## src/rtl/spi_pkg.sv

```systemverilog
// Shared types and SPI mode constants for the SPI follower.
// Optional macro SPI_FOLLOWER_SYNC_EN is honoured by spi_edge_detect.
package spi_pkg;

    typedef enum logic {
        IDLE,
        ACTIVE
    } follower_state_t;

    // {CPOL, CPHA}
    localparam logic [1:0] MODE0 = 2'b00;
    localparam logic [1:0] MODE1 = 2'b01;
    localparam logic [1:0] MODE2 = 2'b10;
    localparam logic [1:0] MODE3 = 2'b11;

    function automatic logic mode_cpol(input logic [1:0] m);
        return !(m inside {MODE0, MODE1});
    endfunction

    function automatic logic mode_cpha(input logic [1:0] m);
        return !(m inside {MODE0, MODE2});
    endfunction

endpackage

```

## src/rtl/spi_edge_detect.sv

```systemverilog
// Bus input pipeline with sclk edge and CS edge detection.
// SPI_FOLLOWER_SYNC_EN selects a 3-flop (synchronised) pipeline.
module spi_edge_detect
    import spi_pkg::*;
#(
    parameter int CPOL = 0,
    parameter int CPHA = 0
) (
    input  logic clk,
    input  logic rst,
    input  logic sclk,
    input  logic cs,
    input  logic mosi,
    output logic sample_ev,
    output logic shift_ev,
    output logic cs_fall,
    output logic cs_rise,
    output logic cs_lvl,
    output logic mosi_d
);

`ifdef SPI_FOLLOWER_SYNC_EN
    localparam int E = 3;
`else
    localparam int E = 1;
`endif

    localparam logic [1:0] MODE = {CPOL != 0, CPHA != 0};
    localparam logic POL = mode_cpol(MODE);
    localparam logic PHA = mode_cpha(MODE);

    // One extra stage past the pipeline holds the previous value.
    logic [E:0]   sclk_p;
    logic [E:0]   cs_p;
    logic [E-1:0] mosi_p;
    logic         lead_ev;
    logic         trail_ev;

    always_ff @(posedge clk or posedge rst) begin
        if (rst) begin
            sclk_p <= {(E+1){POL}};
            cs_p   <= '1;
            mosi_p <= '0;
        end else begin
            sclk_p[0] <= sclk;
            cs_p[0]   <= cs;
            mosi_p[0] <= mosi;
            for (int i = 1; i <= E; i++) begin
                sclk_p[i] <= sclk_p[i-1];
                cs_p[i]   <= cs_p[i-1];
            end
            for (int i = 1; i < E; i++) begin
                mosi_p[i] <= mosi_p[i-1];
            end
        end
    end

    assign lead_ev   = (sclk_p[E] == POL) && (sclk_p[E-1] != POL);
    assign trail_ev  = (sclk_p[E] != POL) && (sclk_p[E-1] == POL);
    assign sample_ev = PHA ? trail_ev : lead_ev;
    assign shift_ev  = PHA ? lead_ev : trail_ev;
    assign cs_fall   = cs_p[E] && !cs_p[E-1];
    assign cs_rise   = !cs_p[E] && cs_p[E-1];
    assign cs_lvl    = cs_p[E-1];
    assign mosi_d    = mosi_p[E-1];

endmodule

```

## src/rtl/spi_follower.sv

```systemverilog
// SPI follower endpoint, oversampled on clk, one-deep tx buffer.
// Define SPI_FOLLOWER_SYNC_EN for an asynchronous leader clock.
module spi_follower
    import spi_pkg::*;
#(
    parameter int DATA_LEN = 8,
    parameter int CPOL     = 0,
    parameter int CPHA     = 0
) (
    input  logic                clk,
    input  logic                rst,
    input  logic                sclk,
    input  logic                CS,
    input  logic                mosi,
    output logic                miso,
    input  logic [DATA_LEN-1:0] tx_data,
    input  logic                tx_valid,
    output logic                tx_ready,
    output logic [DATA_LEN-1:0] rx_data,
    output logic                rx_valid,
    output logic                tx_underrun
);

    localparam int CW = $clog2(DATA_LEN);
    localparam logic [1:0] MODE = {CPOL != 0, CPHA != 0};
    localparam logic FIRST_SKIP = mode_cpha(MODE);

    logic                sample_ev;
    logic                shift_ev;
    logic                cs_fall;
    logic                cs_rise;
    logic                cs_lvl;
    logic                mosi_d;

    follower_state_t     state;
    logic [CW-1:0]       cnt;
    logic [DATA_LEN-1:0] tx_sr;
    logic [DATA_LEN-2:0] rx_sr;
    logic [DATA_LEN-1:0] rx_next;
    logic [DATA_LEN-1:0] buf_data;
    logic [DATA_LEN-1:0] load_word;
    logic                buf_full;
    logic                pend;
    logic                skip;
    logic                ws;
    logic                last;

    spi_edge_detect #(
        .CPOL(CPOL),
        .CPHA(CPHA)
    ) u_edge (
        .clk      (clk),
        .rst      (rst),
        .sclk     (sclk),
        .cs       (CS),
        .mosi     (mosi),
        .sample_ev(sample_ev),
        .shift_ev (shift_ev),
        .cs_fall  (cs_fall),
        .cs_rise  (cs_rise),
        .cs_lvl   (cs_lvl),
        .mosi_d   (mosi_d)
    );

    // Word start: CS fall from idle, or a back-to-back word boundary.
    always_comb begin
        ws = 1'b0;
        unique case (state)
            IDLE:    ws = cs_fall;
            ACTIVE:  ws = pend && shift_ev && !cs_lvl;
            default: ws = 1'b0;
        endcase
    end

    assign last      = cnt == CW'(DATA_LEN - 1);
    assign rx_next   = {rx_sr, mosi_d};
    assign load_word = buf_full ? buf_data : '0;
    assign tx_ready  = !buf_full;
    assign miso      = tx_sr[DATA_LEN-1];

    always_ff @(posedge clk or posedge rst) begin
        if (rst) begin
            buf_data <= '0;
            buf_full <= 1'b0;
        end else if (tx_valid && !buf_full) begin
            buf_data <= tx_data;
            buf_full <= 1'b1;
        end else if (ws) begin
            buf_full <= 1'b0;
        end
    end

    always_ff @(posedge clk or posedge rst) begin
        if (rst) begin
            state       <= IDLE;
            cnt         <= '0;
            tx_sr       <= '0;
            rx_sr       <= '0;
            rx_data     <= '0;
            rx_valid    <= 1'b0;
            tx_underrun <= 1'b0;
            pend        <= 1'b0;
            skip        <= 1'b0;
        end else begin
            rx_valid    <= 1'b0;
            tx_underrun <= ws && !buf_full;
            unique case (state)
                IDLE: begin
                    cnt   <= '0;
                    pend  <= 1'b0;
                    tx_sr <= '0;
                    if (cs_fall) begin
                        state <= ACTIVE;
                        skip  <= FIRST_SKIP;
                    end
                end
                ACTIVE: begin
                    if (sample_ev) begin
                        rx_sr <= rx_next[DATA_LEN-2:0];
                        if (last) begin
                            rx_data  <= rx_next;
                            rx_valid <= 1'b1;
                            cnt      <= '0;
                            pend     <= 1'b1;
                        end else begin
                            cnt <= cnt + CW'(1);
                        end
                    end
                    // MSB is already on miso at word start.
                    if (shift_ev && !ws) begin
                        if (skip) begin
                            skip <= 1'b0;
                        end else begin
                            tx_sr <= {tx_sr[DATA_LEN-2:0], 1'b0};
                        end
                    end
                    if (cs_rise) begin
                        state <= IDLE;
                        tx_sr <= '0;
                    end
                end
                default: state <= IDLE;
            endcase
            if (ws) begin
                tx_sr <= load_word;
                pend  <= 1'b0;
            end
        end
    end

endmodule

```

## config.mk

```make
export PLATFORM = ihp-sg13g2
export DESIGN_NAME = spi_follower
export DESIGN_NICKNAME = d
export VERILOG_FILES = /design/src/rtl/spi_pkg.sv /design/src/rtl/spi_edge_detect.sv /design/src/rtl/spi_follower.sv
export SDC_FILE = /design/constraint.sdc
export NUM_CORES = 1
export LEC_CHECK = 0
export ABC_CLOCK_PERIOD_IN_PS = 1000
export BUFFER_PORTS_ARGS = -buffer_cell sg13g2_buf_2
export CORE_MARGIN = 25
export CORE_UTILIZATION = 50
export DETAILED_ROUTE_END_ITERATION = 8
export PLACE_DENSITY = 0.76
export SYNTH_ARGS = -nofsm -noshare
export SYNTH_HDL_FRONTEND = slang
export SYNTH_SLANG_ARGS = --single-unit
export TNS_END_PERCENT = 30
```

## constraint.sdc

```tcl
create_clock -name clk -period 1 [get_ports clk]
set_input_delay 0.1 -clock clk [delete_from_list [all_inputs] [get_ports clk]]
set_output_delay 0.1 -clock clk [all_outputs]
set_load 0.005 [all_outputs]
```

== Word level (Yosys, flattened, before mapping) ==
Index checks and enable logic that the tools add are counted.
Word-level totals
  bits in registers: 45
  bits of input ports: 14
  output and inout bits: 12
Cells by class
  add/subtract/negate cells: 1
  eq/ne operators: 8
  multiplexer cells: 25
  bitwise gates (word level): 3
  reduce and logical (&&, ||, !) cells: 19
Operators by type and width (count)
  8-bit two-way mux: 5
  8-bit one-hot mux with 2 select lines: 1
  1-bit two-way mux: 12
  1-bit logical AND: 9
  1-bit one-hot mux with 2 select lines: 4
  2-bit AND reduction: 4
  3-bit two-way mux: 2
  3-bit one-hot mux with 2 select lines: 1
  1-bit zero test: 4
  2-bit != test, second input constant: 2
  4-bit by 2-bit != test with 1-bit output, second input constant: 1
  4-bit by 3-bit != test with 1-bit output, second input constant: 1
  3-bit by 1-bit adder with 3-bit output, second input constant: 1
  3-bit == test, second input constant: 1
  3-bit by 1-bit != test with 1-bit output, second input constant: 1
  3-bit by 2-bit != test with 1-bit output, second input constant: 1
  1-bit NOT: 3
  3-bit AND reduction: 1
  2-bit by 1-bit != test with 1-bit output, second input constant: 1
  2-bit nonzero test: 1

== Longest topological paths before layout ==
Gate-level depths: netlist of run 1.
  depth in word-level cells: 11
  depth in mapped cells: 6
  gate-level depth less buffers: 4

== Modules after synthesis ==
From an unflattened synthesis of run 1, not the netlist that was laid out.
Unflattened totals
  cells, all modules: 135
  area total of the unflattened synthesis: 3216.7 um^2
Modules (own cells, without submodules)
  spi_follower: times used 1, cells an instance 123, area an instance 2911.8 um^2, sequential area each 1910.6 um^2
  spi_edge_detect: times used 1, cells an instance 12, area an instance 304.8 um^2, sequential area each 244.9 um^2

== Worst setup path after synthesis of run 1 ==
No wires, ideal clock.
  path kind: register to register
  from: register u_edge.sclk_p[0]
  to: register rx_data[1]
  setup time: 0.122 ns
  data arrival time: 0.848 ns
  slack: 0.031 ns
  cell stages (with the launch flop): 6
  clock period less this slack: 0.969 ns
  path through: dfrbpq_1 nor2b_2 and3_2 and3_1 buf_8 mux2_1
On the way
  word-level cells in the longest chain between the ends: 2
RTL lines
  start: declaration: RTL line spi_edge_detect.sv:33  | logic [E:0] sclk_p;
  start signal: assignment: RTL line spi_edge_detect.sv:41  | sclk_p <= {(E+1){POL}};
  start signal: assignment: RTL line spi_edge_detect.sv:45  | sclk_p[0] <= sclk;
  start signal: indexed assignment: RTL line spi_edge_detect.sv:49  | sclk_p[i] <= sclk_p[i-1];
  1-bit logical AND: RTL line spi_edge_detect.sv:58  | assign lead_ev = (sclk_p[E] == POL) && (sclk_p[E-1] != POL);
  3-bit AND reduction (no line)
  end signal: assignment: RTL line spi_follower.sv:121  | rx_data <= rx_next;
  end: declaration: RTL line spi_follower.sv:19  | output logic [DATA_LEN-1:0] rx_data,
Every way passes these cells.
A chain may end at the register's enable or synchronous reset.

== Worst setup path after layout of run 1 ==
  from: register u_edge.sclk_p[0]
  to: register rx_data[0]
Same word-level chain as after synthesis.

==> results.yml, run 1 <==
route:
  drc: 0
  vias: 1118
  via_per_inst: 5.95
  wl_um: 4750
  ant_nets: 0
  routedWlPerCell_um: 25.3
  first_pass_iters: 4
  drtIter0Drc: 65
finish:
  stdcell_count: 188
  final_cell_mix: "dfrbpq_1 (42), buf_2 (30), mux2_1 (29)"
  finalNetCount: 200
  syn2layout_area_growth_pct: 17.7
  mostFrequentLayoutCell: "dfrbpq_1"
  antennaDiodeCount: 0
  drive_gt1_frac: 0.261
worst_setup_path:
  cp-end-kind: "register"
  start_kind: "register"
  crit_path_max_fanout: 7
  worst_ep_required_time_ps: 1100
  path_class: "reg2reg"
  worstPathArrival_ps: 1080
clocking:
  path_clk_slew_ps: 50
  cts_root_buffer: "buf_4"
  cts_max_path_buffers: 2
  numClockSinks: 44
  cts_made_buffers: 9
  cts_tree: "built"
  cts_max_level: 3
  insertion_delay_ps: 220
logic_synthesis:
  avgSynthCellArea_sq_um: 24.8
  ys_warn_count: 1
  synth.cell_area_sq_mm: 0.00327
  syn_inst: 132
  ys_ff_latch: 44
  yosysSeqAreaShare: 0.659
  ys.flop_type: "dfrbpq_1"
  synth.distinct_cells: 22
  synthesis.nets: 146
placed_design:
  place.gp.congestion: 0.496
  port_buffers: 25
  dp_cells: 170
  place_ws_ps: -3.51
  hpwlAfterDp_um: 3640
hold_path:
  hold_class: "in2reg"
global_route:
  grt_pass1_vias: 1277
  grt_pass1_wl_um: 7870
  grtUsagemetal3: 0.0671
  grt_max_degree: 9
  busiest_layer: "Metal2"
  grtUsagemetal2: 0.0987
  globalRouteOverflowTotal: 0
  gr-usage-metal4: 0
  grt_use_total: 0.0406
  antenna_found_initial: 0
sta:
  tightest_slew_ps: 237
  period_minus_slack_ps: 978
  finalCritPeriodShare: 0.978
  slew_headroom: 0.905
  clock.fmax_mhz: 1020
  setup_viol: 0
  fin_skew_ps: 5.38
  hold_viol: 0
  slew_violations: 0
  rsz0062_at_grt: "true"
  fin_ws_ps: 22.1
  drv_fanout: 0
floorplanning:
  io_pins: 26
  die-area_sq_mm: 0.0171
  die_h_um: 131
  floorplan.initialDensity: 0.514
  core_sq_mm: 0.00636
  tap_cells: 0
  dieWidth_um: 131
  std_cell_rows: 21
status:
  outcome: "finished, final reports clean"
pwr:
  ir_drop_v: 0.00517
  p_leak_nw: 183
  power_density_mw_per_mm2: 1010
job:
  drv_cap: 0
cell families (layout without fill, tap and decap cells):
kind of cell    Yosys count  after routing  synth area share
simple gates             28             28            0.0821
mux                      29             29             0.161
compound gates           17             17            0.0571
xor+xnor                  3              3            0.0133
flops                    44             44             0.659
buf+inv                  11             67            0.0272
cell usage after synthesis (2+ instances only):
cell type | number | area share
dfrbpq_1 | 44 | 0.66
mux2_1 | 29 | 0.16
a21o_1 | 7 | 0.027
a21oi_1 | 7 | 0.019
and2_1 | 7 | 0.019
inv_1 | 7 | 0.012
and3_1 | 5 | 0.019
nor2_1 | 5 | 0.011
nand2_1 | 4 | 0.0089
buf_2 | 3 | 0.0083
nor2b_1 | 2 | 0.0055
xnor2_1 | 2 | 0.0089
routing by layer:
layer,vias to the layer above,wire length (um)
Metal5,-,0
Metal3,0,2200
Metal2,524,2550
Metal1,594,-
Metal4,0,0
worst max-delay path, cell delays in order (launching register included):
cell      delay, ps
dfrbpq_2        200
nor2b_2         110
and3_2          140
and3_1          160
buf_8           100
mux2_1          150
metrics by stage:
| stage | utilization | setup TNS, ps | total power [mW] | area (sq um) | hold WS, ps |
|---|---|---|---|---|---|
| after detailed placement | 0.570 | -6.45 | 3.20 | 3630 | 192 |
| final | 0.605 | 0 | 3.90 | 3850 | 67.2 |
| after global routing | 0.605 | -231 | 4.04 | 3850 | 50.3 |
| after floorplan | - | 0 | 3.07 | 3270 | 132 |
| after global placement | 0.570 | 0 | 3.17 | 3630 | 192 |
| after CTS | 0.602 | 0 | 3.93 | 3830 | 59.1 |
state kept, by name (all words and copies together), names as in the netlist, 2 cells and up:
signal and cells:
buf_data 8, rx_data 8, tx_sr 8, rx_sr 7, cnt 3, u_edge.cs_p 2
u_edge.sclk_p 2
power by group:
part / total [mW] / internal, mW / switching (mW)
Sequential: 2.85 / 2.74 / 0.117
Combinational: 0.318 / 0.206 / 0.111
Clock: 0.723 / 0.343 / 0.380
Total: 3.90 / 3.29 / 0.608
worst paths after layout:
check,depth (start not counted),slack (ps),start,end
worst max-delay path,5,20,u_edge.sclk_p[0]$_DFF_PP0_,rx_data[0]$_DFFE_PP0P_
worst min-delay path,2,70,tx_data[4],buf_data[4]$_DFFE_PP0P_
worst max register to register,5,20,u_edge.sclk_p[0]$_DFF_PP0_,rx_data[0]$_DFFE_PP0P_
worst min register to register,0,230,u_edge.sclk_p[0]$_DFF_PP0_,u_edge.sclk_p[1]$_DFF_PP0_
max in group asynchronous,4,560,rst,cnt[1]$_DFFE_PP0P_
min in group asynchronous,2,150,rst,rx_sr[0]$_DFFE_PP0P_
area by class of cell:
class | count | area, sq um
Multi-Input combinational cell | 77 | 1030
Inverter | 7 | 39.9
Timing Repair Buffer | 47 | 472
Fill cell | 311 | 2510
Clock buffer | 9 | 131
Sequential cell | 44 | 2160
Clock inverter | 4 | 21.8
timing repair:
item,4_1_cts,5_1_grt
hold buffers,3,0
pin swaps,0,1
setup endpoints to repair,9,16
hold endpoints to repair,3,0
resized for setup,2,3
setup buffers,0,2
Note: power is estimated with default switching activity, not from simulation.
==> inputs of run 2 (changes only) <==
CELL_PAD_IN_SITES_DETAIL_PLACEMENT = 0   (was not set)
CELL_PAD_IN_SITES_GLOBAL_PLACEMENT = 1   (was not set)
CORE_UTILIZATION = 43   (was 50)
PLACE_DENSITY = not set   (was 0.76)
PLACE_DENSITY_LB_ADDON = 0.1   (was not set)
==> run 2 against run 1 <==
Against the previous run: sequential share of layout area rose by 0.053 points; critical path depth did not move; wire length fell by 2.8%; core utilization fell by 7.0 points; fmax rose by 1.0%; final cell count rose by 1.1%; clock skew fell by 3.7 ps; final area barely moved; via count fell by 6.4%; sequential cell count did not move.
==> results.yml, run 2 (synthesis gave the netlist of run 1 again) <==
status:
  outcome: "finished, final reports clean"
global_route:
  grt_pass1_vias: 1184
  globalRouteOverflowTotal: 0
  grt_max_degree: 9
  grt_pass1_wl_um: 7420
  grt_use_total: 0.0357
  antenna_found_initial: 0
placed_design:
  place.gp.congestion: 0.467
  place_ws_ps: -2.05
  dp_cells: 172
  hpwlAfterDp_um: 3510
  port_buffers: 25
finish:
  stdcell_count: 190
  mostFrequentLayoutCell: "dfrbpq_1"
  drive_gt1_frac: 0.242
  final_cell_mix: "dfrbpq_1 (42), mux2_1 (29), buf_2 (27)"
  final_core_utilization: 0.535
  regArea_sq_mm: 0.00216
  multi_input_area_sq_mm: 0.00103
  finalNetCount: 202
  fill_cells: 387
  syn2layout_area_growth_pct: 17.6
  reg_top3: "buf_data (8), rx_data (8), tx_sr (8)"
  antennaDiodeCount: 0
sta:
  hold_ws_ps: 57.8
  hold_viol: 0
  slew_headroom: 0.905
  tightest_slew_ps: 239
  slew_violations: 0
  drv_fanout: 0
  clock.fmax_mhz: 1030
  setup_viol: 0
  period_minus_slack_ps: 968
  rsz0062_at_grt: "true"
  finalCritPeriodShare: 0.968
  fin_ws_ps: 32.0
  fin_skew_ps: 1.68
clocking:
  numClockSinks: 44
  insertion_delay_ps: 230
  path_clk_slew_ps: 40
  cts_tree: "built"
  cts_made_buffers: 9
  cts_root_buffer: "buf_4"
  cts_max_level: 3
  cts_max_path_buffers: 2
worst_setup_path:
  cp_slowest_cell: "dfrbpq_2"
  crit_family: "simple AND/OR/NAND/NOR gates"
  cp-end-kind: "register"
  critical_path_buf_inv_count: 1
  path_class: "reg2reg"
  path_cells: "nor2b_2 -> and3_2 -> and3_1 -> buf_8 -> mux2_1"
  worstPathArrival_ps: 1080
  start_kind: "register"
  critPathMaxStageDelay_ps: 200
  crit_path_max_fanout: 8
  worst_ep_required_time_ps: 1110
hold_path:
  hold_class: "in2reg"
route:
  ant_nets: 0
  drc: 0
  vias: 1046
  via_per_inst: 5.51
  wl_um: 4620
  first_pass_iters: 3
  drtIter0Drc: 43
  routedWlPerCell_um: 24.3
pwr:
  ir_drop_v: 0.00623
  p_leak_nw: 232
  power_mw: 3.87
  power_density_mw_per_mm2: 1010
floorplanning:
  die_h_um: 137
  tap_cells: 0
  die-area_sq_mm: 0.0188
  core_sq_mm: 0.00719
  dieWidth_um: 137
  io_pins: 26
  std_cell_rows: 22
  floorplan.initialDensity: 0.455
job:
  drv_cap: 0
==> run 2: worst paths after layout <==
check	cells past startpoint	slack, ps	startpoint	end
worst max-delay path	5	30	u_edge.sclk_p[0]$_DFF_PP0_	rx_data[1]$_DFFE_PP0P_
worst min register to register	0	230	u_edge.sclk_p[0]$_DFF_PP0_	u_edge.sclk_p[1]$_DFF_PP0_
max in group asynchronous	3	580	rst	pend$_DFFE_PP0P_
worst max register to register	5	30	u_edge.sclk_p[0]$_DFF_PP0_	rx_data[1]$_DFFE_PP0P_
min in group asynchronous	3	230	rst	cnt[1]$_DFFE_PP0P_
worst min-delay path	2	60	tx_data[6]	buf_data[6]$_DFFE_PP0P_
==> run 2: layout make-up <==
type                    count  share of cell area
inverters                   7              0.0104
clock inverters             4             0.00566
repair buffers             49               0.121
clock buffers               9              0.0340
flip-flops and latches     44               0.562
multi-input cells          77               0.268
==> run 2: timing repair <==
| action | 4_1_cts | 5_1_grt |
|---|---|---|
| pin swaps | 0 | 1 |
| endpoints found under the setup margin | 8 | 16 |
| setup buffers | 1 | 1 |
| resized for setup | 1 | 4 |
| hold endpoints to repair | 3 | 0 |
| hold buffers | 3 | 0 |
==> run 2: power by group <==
part | internal, mW | switching, mW | total [mW]
Clock | 0.342 | 0.369 | 0.711
Combinational | 0.205 | 0.105 | 0.309
Sequential | 2.74 | 0.107 | 2.85
==> run 2: metal layers <==
layer / track usage / wire length [um] / up-vias
Metal5: 0 / 0 / -
Metal4: 0 / 3 / 0
Metal3: 0.0570 / 2090 / 2
Metal2: 0.0895 / 2530 / 442
Metal1: - / - / 602
==> run 2: through the flow <==
step	cell area, sq um	setup TNS, ps
final	3840	0
after global routing	3840	-44.5
after CTS	3830	-5.23
after detailed placement	3620	-2.05
after global placement	3620	0
after floorplan	3270	0
==> inputs of run 3 (changes only) <==
CORE_MARGIN = 22   (was 25)
MAX_ROUTING_LAYER = Metal4   (was not set)
PLACE_DENSITY = 0.73   (was not set)
PLACE_DENSITY_LB_ADDON = not set   (was 0.1)
==> run 3 against run 2 <==
Against the previous run: global-route usage rose by 2.1 points; final area rose by 0.42%; power increased by 0.50%; combinational power is 2% higher; register-to-register slack barely moved; via count increased by 1.8%; largest cell class unchanged.
==> results.yml, run 3 (synthesis gave the netlist of run 1 again) <==
finish:
  finalNetCount: 201
  antennaDiodeCount: 0
  drive_gt1_frac: 0.270
  reg_top3: "buf_data (8), rx_data (8), tx_sr (8)"
  syn2layout_area_growth_pct: 18.1
  stdcell_count: 189
  final_cell_mix: "dfrbpq_1 (41), buf_2 (30), mux2_1 (29)"
  mostFrequentLayoutCell: "dfrbpq_1"
  fill_cells: 373
worst_setup_path:
  worstPathArrival_ps: 1080
  crit_path_max_fanout: 4
  cp_slowest_cell: "dfrbpq_2"
  crit_family: "simple AND/OR/NAND/NOR gates"
  worst_ep_required_time_ps: 1110
  cp-end-kind: "register"
  start_kind: "register"
  path_class: "reg2reg"
  crit_top_cell: "and3_2"
  critical_path_buf_inv_count: 1
  path_cells: "nor2b_2 -> and3_2 -> and3_2 -> buf_2 -> mux2_1"
  critPathMaxStageDelay_ps: 200
clocking:
  numClockSinks: 44
  path_clk_slew_ps: 40
  cts_root_buffer: "buf_4"
  cts_max_level: 3
  cts_made_buffers: 9
  cts_max_path_buffers: 2
  cts_tree: "built"
  insertion_delay_ps: 230
sta:
  fin_skew_ps: 5.76
  slew_headroom: 0.906
  rsz0062_at_grt: "false"
  setup_viol: 0
  drv_fanout: 0
  finalCritPeriodShare: 0.964
  clock.fmax_mhz: 1040
  tightest_slew_ps: 235
  period_minus_slack_ps: 964
  hold_viol: 0
  finalSetupTns_ps: 0
  slew_violations: 0
route:
  vias: 1065
  routedWlPerCell_um: 24.5
  drtIter0Drc: 46
  drc: 0
  wl_um: 4640
  first_pass_iters: 4
  via_per_inst: 5.63
  ant_nets: 0
global_route:
  grt_max_degree: 9
  grt_pass1_vias: 1181
  grt_pass1_wl_um: 7680
  grt_use_total: 0.0569
  antenna_found_initial: 0
  globalRouteOverflowTotal: 0
floorplanning:
  dieWidth_um: 131
  tap_cells: 0
  die_h_um: 131
  die-area_sq_mm: 0.0172
  floorplan.initialDensity: 0.453
  std_cell_rows: 22
  io_pins: 26
  core_sq_mm: 0.00722
pwr:
  power_density_mw_per_mm2: 1010
  ir_drop_v: 0.0132
  p_leak_nw: 237
status:
  outcome: "finished, final reports clean"
hold_path:
  hold_class: "in2reg"
placed_design:
  place.gp.congestion: 0.608
  hpwlAfterDp_um: 3620
  port_buffers: 25
  dp_cells: 171
job:
  drv_cap: 0
==> run 3: path summary, 6_finish.rpt <==
path	start	endpoint	slack, ps	depth (start not counted)
max	u_edge.sclk_p[0]$_DFF_PP0_	rx_data[7]$_DFFE_PP0P_	40	5
min	tx_data[4]	buf_data[4]$_DFFE_PP0P_	60	2
max reg2reg	u_edge.sclk_p[0]$_DFF_PP0_	rx_data[7]$_DFFE_PP0P_	40	5
min reg2reg	u_edge.sclk_p[0]$_DFF_PP0_	u_edge.sclk_p[1]$_DFF_PP0_	230	0
max in group asynchronous	rst	state$_DFF_PP0_	560	3
min in group asynchronous	rst	tx_sr[2]$_DFFE_PP0P_	140	2
==> run 3: cell type report <==
class / instances / area, sq um / area share
multi-input cells: 77 / 1030 / 0.266
clock buffers: 9 / 131 / 0.0338
flip-flops and latches: 44 / 2160 / 0.560
clock inverters: 4 / 21.8 / 0.00564
inverters: 7 / 39.9 / 0.0103
repair buffers: 48 / 479 / 0.124
==> run 3: power by group <==
group          switching (mW)  internal (mW)
clock                   0.377          0.342
sequential              0.111           2.74
combinational           0.107          0.208
==> run 3: metrics by stage <==
stage / cell area (sq um) / hold slack, ps / util / setup slack, ps / total power, mW
floorplan: 3270 / 132 / - / 30.5 / 3.07
global placement: 3630 / 192 / 0.503 / 25.8 / 3.17
detailed placement: 3630 / 192 / 0.503 / -23.9 / 3.19
CTS: 3840 / 49.8 / 0.532 / 4.32 / 3.91
global route: 3860 / 38.7 / 0.534 / 1.67 / 4.04
finish: 3860 / 60.8 / 0.534 / 35.6 / 3.89
==> run 3: what timing repair did <==
item / CTS / global route
endpoints found under the setup margin: 6 / 15
pin swaps: 0 / 2
hold endpoints to repair: 3 / 0
resized for setup: 3 / 4
hold buffers: 3 / 0
setup buffers: 0 / 2
==> run 3: layer usage <==
metal / wire length, um / global-route usage / vias to the layer above
Metal1: - / - / 602
Metal5: 0 / - / -
Metal4: 25 / 0 / 0
Metal3: 1950 / 0.0611 / 4
Metal2: 2660 / 0.108 / 459
